`config.mk`:
```
export PLATFORM = asap7
export DESIGN_NAME = arm_homing_sequencer
export DESIGN_NICKNAME = d
export VERILOG_FILES = /design/src/rtl/arm_pkg.sv /design/src/rtl/arm_bus_master.sv /design/src/rtl/arm_homing_sequencer.sv
export SDC_FILE = /design/constraint.sdc
export NUM_CORES = 1
export LEC_CHECK = 0
export ABC_AREA = 1
export BUFFER_PORTS_ARGS = -buffer_cell BUFx2_ASAP7_75t_R
export CAP_MARGIN = 20
export CORE_MARGIN = 1.5
export CORE_UTILIZATION = 50
export CORNER = BC
export CTS_CLUSTER_DIAMETER = 40
export DETAILED_ROUTE_END_ITERATION = 10
export HOLD_SLACK_MARGIN = 12.0
export PLACE_DENSITY = 0.85
export SKIP_LAST_GASP = 1
export SLEW_MARGIN = 20
export SYNTH_ARGS = -nofsm -noshare
export SYNTH_HDL_FRONTEND = slang
export SYNTH_HIERARCHICAL = 1
export SYNTH_MINIMUM_KEEP_SIZE = 0
export SYNTH_SLANG_ARGS = --single-unit
```
`constraint.sdc`:
```
# times in ps, capacitances in fF
create_clock -name clk_12MHz -period 253 [get_ports clk_12MHz]
set_input_delay 12.65 -clock clk_12MHz [delete_from_list [all_inputs] [get_ports clk_12MHz]]
set_output_delay 12.65 -clock clk_12MHz [all_outputs]
set_load 0.5 [all_outputs]
```
`src/rtl/arm_pkg.sv`:
```
// Shared definitions for the arm homing sequencer: register map, control/status bit
// positions, error codes and FSM state types.
package arm_pkg;

    localparam logic [7:0] REG_CTRL   = 8'd0;
    localparam logic [7:0] REG_STATUS = 8'd1;
    localparam logic [7:0] REG_DIV    = 8'd2;
    localparam logic [7:0] REG_STEPS  = 8'd3;

    localparam int unsigned CTRL_GO  = 7;
    localparam int unsigned CTRL_DIS = 6;
    localparam int unsigned CTRL_DIR = 5;
    localparam int unsigned CTRL_POL = 4;

    localparam int unsigned STAT_STEPPING = 0;
    localparam int unsigned STAT_FAULT    = 1;
    localparam int unsigned STAT_LIMIT    = 2;

    localparam logic [1:0] ERR_NONE     = 2'd0;
    localparam logic [1:0] ERR_NO_LIMIT = 2'd1;
    localparam logic [1:0] ERR_FAULT    = 2'd2;
    localparam logic [1:0] ERR_ABORT    = 2'd3;

    typedef enum logic [1:0] {BmIdle, BmSetup, BmSel, BmGap} bm_state_e;

    typedef enum logic [3:0] {
        StIdle, StSeekDiv, StSeekSteps, StSeekCtrl, StSeekWait, StSeekPoll,
        StStop, StBoDiv, StBoSteps, StBoCtrl, StBoWait, StBoPoll,
        StDone, StFailSteps, StFailCtrl
    } seq_state_e;

    // Bit 3 is reserved-zero; the microstep field fills bits [2:0].
    function automatic logic [31:0] ctrl_word(input logic go, input logic dis, input logic dir,
                                              input logic [2:0] microstep);
        logic [31:0] w;
        w           = 32'd0;
        w[2:0]      = microstep;
        w[CTRL_POL] = 1'b1;
        w[CTRL_DIR] = dir;
        w[CTRL_DIS] = dis;
        w[CTRL_GO]  = go;
        return w;
    endfunction

endpackage

```
`src/rtl/arm_bus_master.sv`:
```
// Single-transaction register bus master: one setup cycle, select high 2 (write) or
// 3 (read) cycles, then one idle cycle during which ack pulses.
module arm_bus_master
    import arm_pkg::*;
(
    input  logic        clk_i,
    input  logic        rst_i,
    input  logic        req_i,
    input  logic        rw_i,
    input  logic [7:0]  addr_i,
    input  logic [31:0] wdata_i,
    output logic        ack_o,
    output logic [31:0] rdata_o,
    output logic [7:0]  bus_addr_o,
    output logic [31:0] bus_wdata_o,
    output logic        bus_rw_o,
    output logic        bus_select_o,
    input  logic [31:0] bus_rdata_i
);

    bm_state_e   st_q, st_d;
    logic        sel_q, sel_d;
    logic        rw_q, rw_d;
    logic [7:0]  addr_q, addr_d;
    logic [31:0] wdata_q, wdata_d;
    logic [31:0] rdata_q, rdata_d;
    logic [1:0]  cnt_q, cnt_d;

    always_ff @(posedge clk_i) begin
        if (rst_i) begin
            st_q    <= BmIdle;
            sel_q   <= 1'b0;
            rw_q    <= 1'b1;
            addr_q  <= 8'd0;
            wdata_q <= 32'd0;
            rdata_q <= 32'd0;
            cnt_q   <= 2'd0;
        end else begin
            st_q    <= st_d;
            sel_q   <= sel_d;
            rw_q    <= rw_d;
            addr_q  <= addr_d;
            wdata_q <= wdata_d;
            rdata_q <= rdata_d;
            cnt_q   <= cnt_d;
        end
    end

    always_comb begin
        st_d    = st_q;
        sel_d   = sel_q;
        rw_d    = rw_q;
        addr_d  = addr_q;
        wdata_d = wdata_q;
        rdata_d = rdata_q;
        cnt_d   = cnt_q;
        case (st_q)
            BmIdle: begin
                if (req_i) begin
                    rw_d    = rw_i;
                    addr_d  = addr_i;
                    wdata_d = wdata_i;
                    st_d    = BmSetup;
                end
            end
            BmSetup: begin
                sel_d = 1'b1;
                cnt_d = 2'd0;
                st_d  = BmSel;
            end
            BmSel: begin
                cnt_d = cnt_q + 2'd1;
                if (cnt_q == (rw_q ? 2'd2 : 2'd1)) begin
                    sel_d = 1'b0;
                    st_d  = BmGap;
                    if (rw_q) begin
                        rdata_d = bus_rdata_i;
                    end
                end
            end
            BmGap:   st_d = BmIdle;
            default: st_d = BmIdle;
        endcase
    end

    assign ack_o        = (st_q == BmGap);
    assign rdata_o      = rdata_q;
    assign bus_addr_o   = addr_q;
    assign bus_wdata_o  = wdata_q;
    assign bus_rw_o     = rw_q;
    assign bus_select_o = sel_q;

endmodule

```
`src/rtl/arm_homing_sequencer.sv`:
```
// Homes one arm axis: seek toward the limit switch, stop, back off a fixed step count,
// then report done or an error code. Issues one bus transaction per bus state.
module arm_homing_sequencer
    import arm_pkg::*;
#(
    parameter logic [7:0]  AXIS_HADDR    = 8'h00,
    parameter logic        HOME_DIR      = 1'b0,
    parameter logic [2:0]  MICROSTEP     = 3'd0,
    parameter logic [15:0] POLL_INTERVAL = 16'd1200
) (
    input  logic        clk_12MHz,
    input  logic        reset,
    input  logic        start,
    input  logic        abort,
    input  logic [31:0] seek_div,
    input  logic [31:0] backoff_div,
    input  logic [31:0] max_steps,
    input  logic [31:0] backoff_steps,
    output logic [7:0]  bus_addr,
    output logic [31:0] bus_wdata,
    input  logic [31:0] bus_rdata,
    output logic        bus_rw,
    output logic        bus_select,
    output logic        busy,
    output logic        done,
    output logic        error,
    output logic [1:0]  error_code
);

    seq_state_e  state_q, state_d, nxt;
    logic        pend_q, pend_d;
    logic        abort_q, abort_d;
    logic [15:0] cnt_q, cnt_d;
    logic [1:0]  code_q, code_d, nxt_code;
    logic        error_q, error_d;
    logic [1:0]  error_code_q, error_code_d;

    logic        bm_req, bm_rw, bm_ack, is_bus, is_fail, abort_now;
    logic [7:0]  bm_off;
    logic [31:0] bm_wdata, bm_rdata;
    logic [2:0]  status;
    logic        unused_rdata;

    assign status       = bm_rdata[2:0];
    assign unused_rdata = ^bm_rdata[31:3];
    assign abort_now    = abort_q | abort;
    assign is_fail      = (state_q == StFailSteps) || (state_q == StFailCtrl);

    always_ff @(posedge clk_12MHz) begin
        if (reset) begin
            state_q      <= StIdle;
            pend_q       <= 1'b0;
            abort_q      <= 1'b0;
            cnt_q        <= 16'd0;
            code_q       <= ERR_NONE;
            error_q      <= 1'b0;
            error_code_q <= ERR_NONE;
        end else begin
            state_q      <= state_d;
            pend_q       <= pend_d;
            abort_q      <= abort_d;
            cnt_q        <= cnt_d;
            code_q       <= code_d;
            error_q      <= error_d;
            error_code_q <= error_code_d;
        end
    end

    always_comb begin
        state_d      = state_q;
        pend_d       = pend_q;
        abort_d      = abort_q;
        cnt_d        = cnt_q;
        code_d       = code_q;
        error_d      = error_q;
        error_code_d = error_code_q;
        nxt          = state_q;
        nxt_code     = code_q;
        is_bus       = 1'b0;
        bm_req       = 1'b0;
        bm_rw        = 1'b0;
        bm_off       = REG_CTRL;
        bm_wdata     = 32'd0;
        case (state_q)
            StIdle: begin
                if (start && !abort) begin
                    state_d      = StSeekDiv;
                    error_d      = 1'b0;
                    error_code_d = ERR_NONE;
                    abort_d      = 1'b0;
                end
            end
            StSeekDiv:   begin is_bus = 1'b1; bm_off = REG_DIV;   bm_wdata = seek_div;  nxt = StSeekSteps; end
            StSeekSteps: begin is_bus = 1'b1; bm_off = REG_STEPS; bm_wdata = max_steps; nxt = StSeekCtrl; end
            StSeekCtrl: begin
                is_bus   = 1'b1;
                bm_wdata = ctrl_word(1'b1, 1'b0, HOME_DIR, MICROSTEP);
                nxt      = StSeekWait;
            end
            StSeekWait, StBoWait: begin
                if (abort_now) begin
                    state_d = StFailSteps;
                    code_d  = ERR_ABORT;
                end else if (cnt_q <= 16'd1) begin
                    state_d = (state_q == StSeekWait) ? StSeekPoll : StBoPoll;
                end else begin
                    cnt_d = cnt_q - 16'd1;
                end
            end
            StSeekPoll: begin
                is_bus = 1'b1;
                bm_rw  = 1'b1;
                bm_off = REG_STATUS;
                if (status[STAT_FAULT]) begin
                    nxt = StFailSteps; nxt_code = ERR_FAULT;
                end else if (status[STAT_LIMIT]) begin
                    nxt = StStop;
                end else if (!status[STAT_STEPPING]) begin
                    nxt = StFailSteps; nxt_code = ERR_NO_LIMIT;
                end else begin
                    nxt = StSeekWait;
                end
            end
            StStop: begin
                is_bus = 1'b1;
                bm_off = REG_STEPS;
                nxt    = (backoff_steps == 32'd0) ? StDone : StBoDiv;
            end
            StBoDiv:   begin is_bus = 1'b1; bm_off = REG_DIV;   bm_wdata = backoff_div;   nxt = StBoSteps; end
            StBoSteps: begin is_bus = 1'b1; bm_off = REG_STEPS; bm_wdata = backoff_steps; nxt = StBoCtrl; end
            StBoCtrl: begin
                is_bus   = 1'b1;
                bm_wdata = ctrl_word(1'b1, 1'b0, ~HOME_DIR, MICROSTEP);
                nxt      = StBoWait;
            end
            StBoPoll: begin
                is_bus = 1'b1;
                bm_rw  = 1'b1;
                bm_off = REG_STATUS;
                if (status[STAT_FAULT]) begin
                    nxt = StFailSteps; nxt_code = ERR_FAULT;
                end else if (!status[STAT_STEPPING]) begin
                    nxt = StDone;
                end else begin
                    nxt = StBoWait;
                end
            end
            StDone:      state_d = StIdle;
            StFailSteps: begin is_bus = 1'b1; bm_off = REG_STEPS; nxt = StFailCtrl; end
            StFailCtrl: begin
                is_bus   = 1'b1;
                bm_wdata = ctrl_word(1'b0, 1'b1, HOME_DIR, MICROSTEP);
                nxt      = StIdle;
            end
            default: state_d = StIdle;
        endcase

        // Abort never cuts a transaction short; it is honoured between transactions.
        if (is_bus) begin
            if (!pend_q) begin
                if (abort_now && !is_fail) begin
                    state_d = StFailSteps;
                    code_d  = ERR_ABORT;
                end else begin
                    bm_req = 1'b1;
                    pend_d = 1'b1;
                end
            end else if (bm_ack) begin
                pend_d = 1'b0;
                if (abort_now && !is_fail) begin
                    state_d = StFailSteps;
                    code_d  = ERR_ABORT;
                end else begin
                    state_d = nxt;
                    code_d  = nxt_code;
                    if (state_q == StFailCtrl) begin
                        error_d      = 1'b1;
                        error_code_d = code_q;
                    end
                end
            end
        end

        if (abort && state_q != StIdle) begin
            abort_d = 1'b1;
        end
        if ((state_d == StSeekWait || state_d == StBoWait) && state_d != state_q) begin
            cnt_d = POLL_INTERVAL;
        end
    end

    arm_bus_master u_bus_master (
        .clk_i        (clk_12MHz),
        .rst_i        (reset),
        .req_i        (bm_req),
        .rw_i         (bm_rw),
        .addr_i       (AXIS_HADDR + bm_off),
        .wdata_i      (bm_wdata),
        .ack_o        (bm_ack),
        .rdata_o      (bm_rdata),
        .bus_addr_o   (bus_addr),
        .bus_wdata_o  (bus_wdata),
        .bus_rw_o     (bus_rw),
        .bus_select_o (bus_select),
        .bus_rdata_i  (bus_rdata)
    );

    assign busy       = (state_q != StIdle) && (state_q != StDone);
    assign done       = (state_q == StDone);
    assign error      = error_q;
    assign error_code = error_code_q;

endmodule
```
==> tab_implementation.tex, run 1 <==
\begin{tabular}{lr}
\hline
Metric & Value \\
\hline
\multicolumn{2}{l}{\textbf{Placed design}} \\
Cell total after placement & 965 \\
Post-DP HPWL & 1690 µm \\
Final RePlAce weighted congestion & 0.614 \\
\# port buffers & 181 \\
Post-place instance area & 97.7 µm² \\
\multicolumn{2}{l}{\textbf{Layout}} \\
Count of placed standard cells in the final layout, fillers left out & 1128 \\
Antenna cells & 0 \\
Proportion of layout cells with a drive suffix above 1 & 45.3\% \\
Net count of the finished layout & 1195 \\
Area grow syn2layout & 38.0\% \\
Final core utilization & 71.0\% \\
Cell area after layout & 112 µm² \\
\multicolumn{2}{l}{\textbf{Critical path}} \\
CP max stage cell & DFFHQNx2 \\
Most repeated library cell on the critical path & BUFx6f \\
Delay of the slowest cell on the worst path & 55 ps \\
Element type at the critical path start & flip-flop \\
Data required time of the worst path & 292 ps \\
Critical Path Fanout Max & 7 \\
Signal arrival time at the worst endpoint & 303 ps \\
Critical Setup Path Class & reg2reg \\
Worst-path cell chain & BUFx6f, NOR2x2, BUFx6f, NAND2x1, OAI22x1, NOR2x1, NAND3x1, AOI21x1, NAND3x1, AOI21x1, BUFx6f, NOR3x1 \\
Category of the worst setup path capture point & flip-flop \\
\multicolumn{2}{l}{\textbf{Floorplanning}} \\
Placement Rows & 46 \\
Die H & 15.8 µm \\
Std-Cell Core Area & 158 µm² \\
Horizontal die dimension & 15.8 µm \\
Effective utilization at floorplan & 51.4\% \\
Full die area & 248 µm² \\
Io pins & 211 \\
\multicolumn{2}{l}{\textbf{Clock network}} \\
\# clock sinks & 76 \\
Clock transition at the registers of the reported paths & 20 ps \\
Number of CTS-inserted buffers & 9 \\
Worst-skew pair later-pin latency & 49 ps \\
Max clock buf depth & 2 \\
Buffer cell driving the clock tree root & BUFx4 \\
Number of H-tree branching levels & 3 \\
CTS tree & built \\
\multicolumn{2}{l}{\textbf{Global route}} \\
Final global-route overflow total & 0 \\
Pin count of the biggest net entering global routing & 35 \\
M4 usage & 3.50\% \\
GRT Util Overall & 12.0\% \\
Global routing M3 resource utilization & 25.1\% \\
Gr busiest metal & M3 \\
Global-route wire length before repair & 3760 µm \\
M2 Usage GRT & 23.8\% \\
Via count of the first global-routing pass & 7354 \\
\multicolumn{2}{l}{\textbf{Power}} \\
Worst VDD drop & 9.00 mV \\
LEAKAGE & 75.7 nW \\
Total power density per cell area & 28100 nW/µm² \\
\multicolumn{2}{l}{\textbf{Run status}} \\
Failing checks & negative setup slack \\
Result of the run & finished, violations left \\
\multicolumn{2}{l}{\textbf{STA}} \\
Final Hold Viols & 0 \\
Max Clock Freq & 3.78 GHz \\
Unrepaired setup endpoints after global routing & yes \\
Clock Skew & 3.36 ps \\
Minimum period implied by the final worst setup slack & 264 ps \\
Share of the cycle needed by the critical path after routing & 104\% \\
Number of pins exceeding their max-slew limit in the final report & 0 \\
Slew HR & 72.7\% \\
Setup violations, final & 21 \\
Slew of the pin with the lowest slew margin & 87.4 ps \\
Setup slack after layout & -11.4 ps \\
\multicolumn{2}{l}{\textbf{Detailed routing}} \\
Post-detailed-route via-to-cell ratio & 7.14 \\
Wire length after detailed routing & 2570 µm \\
First-pass DRT Iterations & 4 \\
Routed len/inst & 2.27 µm \\
Drt initial violations & 286 \\
Count of nets left with antenna violations after detail routing & 0 \\
Remaining routing DRC violations & 0 \\
Via count & 8054 \\
\multicolumn{2}{l}{\textbf{Logic synthesis}} \\
Cell count after synthesis & 686 \\
Yosys warning total & 33 \\
Syn\_area\_per\_cell & 0.119 µm² \\
Cell Area, Synth & 81.4 µm² \\
\multicolumn{2}{l}{\textbf{Job}} \\
Max-Cap Viols & 0 \\
\multicolumn{2}{l}{\textbf{Hold path}} \\
Path type of the worst min-delay path & in2reg \\
\hline
\end{tabular}
state kept, by name, indices dropped and copies added, names as in the netlist:
| signal | cells |
|---|---|
| state_q | 4 |
| u_bus_master/bus_wdata_o | 32 |
| u_bus_master/cnt_q | 2 |
| u_bus_master/bus_select_o | 1 |
| abort_q | 1 |
| error_code | 2 |
| pend_q | 1 |
| u_bus_master/rdata_o | 3 |
| error | 1 |
| u_bus_master/st_q | 2 |
| code_q | 2 |
| u_bus_master/bus_rw_o | 1 |
| u_bus_master/bus_addr_o | 8 |
| cnt_q | 16 |
path summary, 6_finish.rpt:
check / startpoint / endpoint / slack [ps] / cells after the start
min reg2reg: code_q[1] / code_q[1] / 43 / 1
min: max_steps[4] / u_bus_master/bus_wdata_o[4] / 15 / 5
max: state_q[0] / cnt_q[13] / -11 / 12
max reg2reg: state_q[0] / cnt_q[13] / -11 / 12
critical path, delay by kind of cell (launching register included):
kind | cells | cell delay (ps)
DFF | 1 | 55
and+or+nand+nor | 6 | 87
AOI/OAI and AO/OA | 3 | 45
buffers and inverters | 3 | 60
area by class of cell:
| type | count | area, µm² |
|---|---|---|
| Inverter | 138 | 6.47 |
| Clock buffer | 14 | 2.90 |
| Fill cell | 631 | 46.0 |
| Multi-Input combinational cell | 424 | 48.4 |
| Tap cell | 92 | 2.68 |
| Sequential cell | 76 | 22.2 |
| Timing Repair Buffer | 376 | 29.2 |
| Clock inverter | 2 | 0.219 |
| Tie cell | 6 | 0.262 |
report_power, final:
group / leakage [nW] / internal [mW] / switching [mW]
registers: 12.5 / 0.710 / 0.108
logic: 60.2 / 0.855 / 0.973
clock network: 2.92 / 0.328 / 0.188
metal layers:
| layer | vias up | wire length (µm) |
|---|---|---|
| M7 | - | 0 |
| M6 | 0 | 1 |
| M5 | 4 | 190 |
| M4 | 171 | 353 |
| M3 | 801 | 1240 |
| M2 | 4114 | 783 |
| M1 | 2964 | - |
cell usage in the layout, fill, tap and decap left out, drive strengths merged:
| cell | n |
|---|---|
| OAI22 | 1 |
| AND2 | 14 |
| AOI211 | 1 |
| XOR2 | 8 |
| NOR2 | 69 |
| AND4 | 1 |
| AND3 | 15 |
| OAI21 | 25 |
| AO221 | 32 |
| OA21 | 7 |
| DFFHQN | 76 |
| AO21 | 55 |
| INV | 140 |
| NOR3 | 14 |
| OA211 | 3 |
| OR5 | 1 |
| XNOR2 | 4 |
| AOI221 | 1 |
| AOI21 | 68 |
| BUF | 390 |
| NAND2 | 54 |
| OR2 | 1 |
| TIELO | 6 |
| OR4 | 5 |
| AO32 | 32 |
| NAND3 | 13 |
stage by stage:
step	total power, mW	worst slack [ps]	setup TNS [ps]	hold slack [ps]
5_1_grt	3.24	-16.9	-248	13.1
3_5_place_dp	2.39	-4.73	-44.0	34.0
4_1_cts	3.09	-1.37	-4.85	12.1
2_1_floorplan	2.05	-7.73	-76.2	19.1
3_3_place_gp	2.38	-2.66	-18.1	34.1
6_report	3.16	-11.4	-123	14.5
timing repair:
item	4_1_cts	5_1_grt
setup endpoints to repair	16	57
setup buffers	7	4
cloned	0	1
resized for setup	5	12
hold buffers	135	0
pin swaps	8	7
hold endpoints to repair	41	0
No activity file was read; power rests on OpenSTA's default activity.
==> run 2, diff against run 1 <==
--- a/config.mk
+++ b/config.mk
@@ -5,16 +5,16 @@
 export SDC_FILE = /design/constraint.sdc
 export NUM_CORES = 1
 export LEC_CHECK = 0
-export ABC_AREA = 1
+export ABC_AREA = 0
 export BUFFER_PORTS_ARGS = -buffer_cell BUFx2_ASAP7_75t_R
 export CAP_MARGIN = 20
 export CORE_MARGIN = 1.5
-export CORE_UTILIZATION = 50
+export CORE_UTILIZATION = 48
 export CORNER = BC
 export CTS_CLUSTER_DIAMETER = 40
 export DETAILED_ROUTE_END_ITERATION = 10
 export HOLD_SLACK_MARGIN = 12.0
-export PLACE_DENSITY = 0.85
+export PLACE_DENSITY = 0.84
 export SKIP_LAST_GASP = 1
 export SLEW_MARGIN = 20
 export SYNTH_ARGS = -nofsm -noshare
==> run 2 against run 1 <==
  * The flow still finishes with violations (negative setup slack)
  * Highest routed layer is now M5
  * Critical endpoint is now cnt_q[1]
  * Largest cell class unchanged
  * Sequential share of layout area rose by 2.1 points
  * Maximum frequency shrank 0.32%
  * Critical path type unchanged
  * Utilization fell by 0.17 points
==> tab_implementation.tex, run 2 <==
\begin{tabular}{lr}
\hline
Metric & Value \\
\hline
\multicolumn{2}{l}{\textbf{Run status}} \\
Result of the run & finished, violations left \\
Failing checks & negative setup slack \\
\multicolumn{2}{l}{\textbf{Floorplanning}} \\
Placement Rows & 44 \\
Std-Cell Core Area & 143 µm² \\
Effective utilization at floorplan & 49.0\% \\
Full die area & 228 µm² \\
Io pins & 211 \\
Die H & 15.1 µm \\
Horizontal die dimension & 15.1 µm \\
\multicolumn{2}{l}{\textbf{Global route}} \\
Via count of the first global-routing pass & 6594 \\
GRT Util Overall & 11.3\% \\
Pin count of the biggest net entering global routing & 38 \\
Final global-route overflow total & 0 \\
Global-route wire length before repair & 3340 µm \\
\multicolumn{2}{l}{\textbf{Detailed routing}} \\
Routed len/inst & 2.43 µm \\
Via count & 7514 \\
Drt initial violations & 268 \\
Count of nets left with antenna violations after detail routing & 0 \\
Wire length after detailed routing & 2390 µm \\
Routed M3 length & 1150 µm \\
Post-detailed-route via-to-cell ratio & 7.65 \\
Remaining routing DRC violations & 0 \\
M2 routed wirelength after detailed routing & 756 µm \\
First-pass DRT Iterations & 4 \\
M4 routed WL & 342 µm \\
\multicolumn{2}{l}{\textbf{Placed design}} \\
Final RePlAce weighted congestion & 0.711 \\
\# port buffers & 181 \\
Post-DP HPWL & 1680 µm \\
Post-place instance area & 89.3 µm² \\
\multicolumn{2}{l}{\textbf{Layout}} \\
Flip-flop count of the largest register after layout & 32 \\
Cell area after layout & 101 µm² \\
Proportion of layout cells with a drive suffix above 1 & 58.5\% \\
Area grow syn2layout & 44.4\% \\
Net count of the finished layout & 1053 \\
Highest-count cells in the layout ignoring fill and taps & BUFx2, DFFHQNx1, INVx1 \\
Leading cell type in the layout, fill and taps excluded & BUFx2 \\
Antenna cells & 0 \\
\multicolumn{2}{l}{\textbf{Hold path}} \\
Min-delay src & start \\
Path type of the worst min-delay path & in2reg \\
\multicolumn{2}{l}{\textbf{Critical path}} \\
Critical R2R Launch & state\_q[0] \\
Category of the worst setup path capture point & flip-flop \\
Critical Path Fanout Max & 12 \\
Top cell family by delay on the critical path & compound AO/OA/AOI/OAI gates \\
Data required time of the worst path & 293 ps \\
Element type at the critical path start & flip-flop \\
Signal arrival time at the worst endpoint & 305 ps \\
Delay of the slowest cell on the worst path & 55 ps \\
Critical Setup Path Class & reg2reg \\
Buffers \& Inverters on Critical Path & 2 \\
Worst Setup SP & state\_q[0] \\
Worst-path cell chain & BUFx3, XOR2x2, AOI22x1, NOR2x1, OA33x2, OA211x2, AND3x1, AOI221x1, BUFx6f, OA21x2 \\
CP max stage cell & DFFHQNx2 \\
\multicolumn{2}{l}{\textbf{Logic synthesis}} \\
Cell count after synthesis & 569 \\
Cell Area, Synth & 70.1 µm² \\
Syn\_area\_per\_cell & 0.123 µm² \\
Yosys warning total & 33 \\
\multicolumn{2}{l}{\textbf{STA}} \\
Max Clock Freq & 3.77 GHz \\
Setup slack after layout & -12.2 ps \\
Share of the cycle needed by the critical path after routing & 105\% \\
Setup TNS & -439 ps \\
Slew HR & 79.5\% \\
Minimum period implied by the final worst setup slack & 265 ps \\
Number of pins exceeding their max-slew limit in the final report & 0 \\
Unrepaired setup endpoints after global routing & yes \\
Clock Skew & 3.62 ps \\
Setup violations, final & 57 \\
Slew of the pin with the lowest slew margin & 65.7 ps \\
Final Hold Viols & 0 \\
\multicolumn{2}{l}{\textbf{Clock network}} \\
Max clock buf depth & 2 \\
Clock transition at the registers of the reported paths & 19 ps \\
\# clock sinks & 76 \\
Number of H-tree branching levels & 3 \\
Number of CTS-inserted buffers & 9 \\
Worst-skew pair later-pin latency & 49 ps \\
Buffer cell driving the clock tree root & BUFx4 \\
CTS tree & built \\
\multicolumn{2}{l}{\textbf{Power}} \\
LEAKAGE & 73.0 nW \\
Worst VDD drop & 6.66 mV \\
Total power density per cell area & 26900 nW/µm² \\
\multicolumn{2}{l}{\textbf{Job}} \\
Max-Cap Viols & 0 \\
\hline
\end{tabular}
[run 2: cell count changes in the layout (fill, tap and decap cells not counted), sizes merged, moves of 20 or more]
cell   previous run  this run
OAI21            25         5
BUF             390       366
OA211             3        50
AOI21            68        10
NOR2             69        19
INV             140        72
AO21             55        22
[run 2: layout make-up]
cell class	instances	area (µm²)
Tie cell	6	0.262
Timing Repair Buffer	352	28.4
Tap cell	88	2.57
Multi-Input combinational cell	374	42.4
Clock buffer	14	2.26
Fill cell	608	41.8
Sequential cell	76	22.2
Inverter	70	3.09
Clock inverter	2	0.190
[run 2: per-stage QoR]
stage | utilization [%] | std cells | power, mW | hold WS [ps] | setup slack [ps]
6_report | 70.8 | 982 | 2.72 | 12.6 | -12.2
5_1_grt | 70.8 | 982 | 2.79 | 12.0 | -16.8
4_1_cts | 68.8 | 959 | 2.59 | 12.2 | -6.89
3_5_place_dp | 62.4 | 858 | 2.08 | 35.4 | -14.7
3_3_place_gp | 62.4 | 858 | 2.07 | 35.3 | -12.6
2_1_floorplan | - | 574 | 1.79 | 7.38 | -10.7
[run 2: path summary, 6_finish.rpt]
path                                 endpoint  cells after the start  slack, ps
worst max-delay path                 cnt_q[1]                     10        -12
worst min register to register  error_code[0]                      2         41
worst min-delay path               state_q[0]                      5         13
worst max register to register       cnt_q[1]                     10        -12
[run 2: worst reg2reg max path: cells and delay by family (launching register included)]
family	cells	stage delay, ps
compound gates	5	113
flops	1	55
buf+inv	2	38
simple gates	2	30
xor+xnor	1	21
[run 2: power breakdown]
part	internal, mW	switching, mW
logic	0.852	0.672
clock network	0.241	0.174
registers	0.672	0.114
total	1.76	0.960
[run 2: per-layer routing]
metal  vias to the layer above  part of all wire, %  track usage [%]
M7                           -                    0                0
M6                           0                    0                0
M5                           0                  6.0             4.31
M4                         148                   14             3.79
M3                         844                   48             23.3
M2                        3806                   32             23.6
M1                        2716                    -                -
[run 2: timing repair]
item                                   in CTS  in global routing
setup endpoints to repair                  50                 57
endpoints found under the hold margin      43                  4
pin swaps                                   1                 10
setup buffers                               1                 11
hold buffers                               84                  4
gates resized for setup                    10                 21
gates cloned                                0                  8
==> run 3, diff against run 2 <==
--- a/config.mk
+++ b/config.mk
@@ -6,7 +6,7 @@
 export NUM_CORES = 1
 export LEC_CHECK = 0
 export ABC_AREA = 0
-export BUFFER_PORTS_ARGS = -buffer_cell BUFx2_ASAP7_75t_R
+export BUFFER_PORTS_ARGS = -buffer_cell BUFx3_ASAP7_75t_R
 export CAP_MARGIN = 20
 export CORE_MARGIN = 1.5
 export CORE_UTILIZATION = 48
==> run 3 against run 2 <==
  * The flow still finishes with violations (negative setup slack)
  * Sequential share of layout area shrank 1.1 points
  * Register-to-register slack is essentially flat
  * Routed wire length grew 15%
  * Global-route usage grew 0.83 points
  * First-iteration DRC count grew 8.6%
  * Combinational power grew 3%
  * Count of clock-buffer cells in the layout grew 1
==> tab_implementation.tex, run 3 (synthesis gave the netlist of run 2 again) <==
\begin{tabular}{lr}
\hline
Metric & Value \\
\hline
\multicolumn{2}{l}{\textbf{Run status}} \\
Result of the run & finished, violations left \\
Failing checks & negative setup slack \\
\multicolumn{2}{l}{\textbf{STA}} \\
Slew HR & 82.5\% \\
Setup TNS & -262 ps \\
Max Clock Freq & 3.75 GHz \\
Share of the cycle needed by the critical path after routing & 105\% \\
Setup violations, final & 27 \\
Unrepaired setup endpoints after global routing & yes \\
Minimum period implied by the final worst setup slack & 267 ps \\
Setup slack after layout & -13.6 ps \\
Final Hold Viols & 0 \\
Number of pins exceeding their max-slew limit in the final report & 0 \\
Slew of the pin with the lowest slew margin & 56.0 ps \\
Clock Skew & 3.48 ps \\
\multicolumn{2}{l}{\textbf{Clock network}} \\
Number of CTS-inserted buffers & 9 \\
\# clock sinks & 76 \\
Clock transition at the registers of the reported paths & 19 ps \\
Worst-skew pair later-pin latency & 48 ps \\
Max clock buf depth & 2 \\
Number of H-tree branching levels & 3 \\
CTS tree & built \\
Buffer cell driving the clock tree root & BUFx4 \\
\multicolumn{2}{l}{\textbf{Placed design}} \\
\# port buffers & 181 \\
Final RePlAce weighted congestion & 0.698 \\
Post-DP HPWL & 1710 µm \\
\multicolumn{2}{l}{\textbf{Detailed routing}} \\
Routed len/inst & 2.67 µm \\
Drt initial violations & 291 \\
Count of nets left with antenna violations after detail routing & 0 \\
First-pass DRT Iterations & 4 \\
Wire length after detailed routing & 2740 µm \\
Remaining routing DRC violations & 0 \\
Via count & 7939 \\
Post-detailed-route via-to-cell ratio & 7.72 \\
\multicolumn{2}{l}{\textbf{Layout}} \\
Net count of the finished layout & 1099 \\
Area grow syn2layout & 52.3\% \\
Register Area & 22.2 µm² \\
Final core utilization & 74.7\% \\
Filler cells & 567 \\
Highest-count cells in the layout ignoring fill and taps & BUFx3, BUFx2, DFFHQNx1 \\
Flip-flop count of the largest register after layout & 32 \\
Total area of multi-input combinational cells & 42.4 µm² \\
Leading cell type in the layout, fill and taps excluded & BUFx3 \\
Antenna cells & 0 \\
Proportion of layout cells with a drive suffix above 1 & 60.6\% \\
\multicolumn{2}{l}{\textbf{Global route}} \\
GRT Util Overall & 12.2\% \\
Global routing M3 resource utilization & 25.1\% \\
M4 usage & 4.02\% \\
M2 Usage GRT & 24.5\% \\
Global-route wire length before repair & 3560 µm \\
Via count of the first global-routing pass & 6985 \\
Gr busiest metal & M3 \\
Pin count of the biggest net entering global routing & 36 \\
Final global-route overflow total & 0 \\
\multicolumn{2}{l}{\textbf{Floorplanning}} \\
Std-Cell Core Area & 143 µm² \\
Horizontal die dimension & 15.1 µm \\
Effective utilization at floorplan & 49.0\% \\
Die H & 15.1 µm \\
Io pins & 211 \\
Full die area & 228 µm² \\
Placement Rows & 44 \\
\multicolumn{2}{l}{\textbf{Critical path}} \\
Critical Setup Path Class & reg2reg \\
Worst Setup SP & state\_q[1] \\
Critical Path End & cnt\_q[15] \\
Data required time of the worst path & 293 ps \\
Signal arrival time at the worst endpoint & 307 ps \\
Category of the worst setup path capture point & flip-flop \\
Cell count of the worst reg-to-reg path & 10 \\
Critical Path Fanout Max & 12 \\
Critical R2R Launch & state\_q[1] \\
Worst reg2reg endpoint & cnt\_q[15] \\
Element type at the critical path start & flip-flop \\
Worst-case register-to-register setup slack & -14 ps \\
\multicolumn{2}{l}{\textbf{Job}} \\
Max-Cap Viols & 0 \\
\multicolumn{2}{l}{\textbf{Power}} \\
Worst VDD drop & 8.11 mV \\
LEAKAGE & 79.2 nW \\
Total power density per cell area & 25400 nW/µm² \\
\multicolumn{2}{l}{\textbf{Hold path}} \\
Path type of the worst min-delay path & in2reg \\
\hline
\end{tabular}
==> run 3: cell count changes in the layout (fill, tap and decap cells not counted), moves of 2 or more <==
cell	delta
BUFx2	-144
BUFx3	+191
BUFx12	+2
BUFx24	-2
==> run 3: stage by stage <==
stage | area [µm²] | hold slack (ps) | cells | worst slack [ps] | total power [mW]
after floorplan | 72.7 | 7.38 | 574 | -10.7 | 1.79
after global placement | 93.2 | 32.3 | 872 | -12.3 | 2.13
after detailed placement | 93.2 | 32.0 | 872 | -14.7 | 2.14
after CTS | 103 | 12.0 | 999 | -10.7 | 2.55
after global routing | 107 | 11.6 | 1028 | -17.2 | 2.76
final | 107 | 13.4 | 1028 | -13.6 | 2.71
==> run 3: per-layer routing <==
metal,vias up,routed length [µm]
M4,191,414
M2,3990,767
M3,941,1350
M1,2811,-
M5,4,200
M6,2,3
M7,-,3
==> run 3: power by group <==
group	internal (mW)	switching, mW	leakage (nW)	total (mW)
logic	0.878	0.687	65.0	1.56
clock network	0.191	0.164	1.67	0.355
registers	0.673	0.117	12.5	0.790
total	1.74	0.969	79.2	2.71
==> run 3: worst min path at each step <==
| stage | startpoint | end | depth (start not counted) |
|---|---|---|---|
| global placement | reset | u_bus_master/cnt_q[1] | 2 |
| CTS | seek_div[31] | u_bus_master/bus_wdata_o[31] | 4 |
| finish | backoff_div[22] | u_bus_master/bus_wdata_o[22] | 4 |
| global route | seek_div[22] | u_bus_master/bus_wdata_o[22] | 4 |
| floorplan | reset | u_bus_master/cnt_q[1] | 1 |
| detailed placement | reset | u_bus_master/cnt_q[1] | 2 |
==> run 3: cell type report <==
type | instances | area share [%]
repair buffers | 397 | 32.1
well taps | 88 | 2.40
flip-flops and latches | 76 | 20.8
inverters | 70 | 2.91
clock inverters | 1 | 0.0956
clock buffers | 15 | 1.80
multi-input cells | 375 | 39.7
tie cells | 6 | 0.246
==> run 3: what timing repair did <==
action	4_1_cts	5_1_grt
setup endpoints to repair	16	53
gates resized for setup	3	19
hold buffers	109	14
gates cloned	0	8
endpoints found under the hold margin	43	12
setup buffers	2	7
pin swaps	1	4
==> run 3: critical path: stages, from the launching register on <==
cell and delay, ps:
DFFHQNx2 53, BUFx6f 19, XOR2x2 21, AOI22x1 23, NOR2x1 14, OA33x2 29
OA211x2 30, AND3x1 16, AOI221x1 14, BUFx6f 19, AND3x1 18
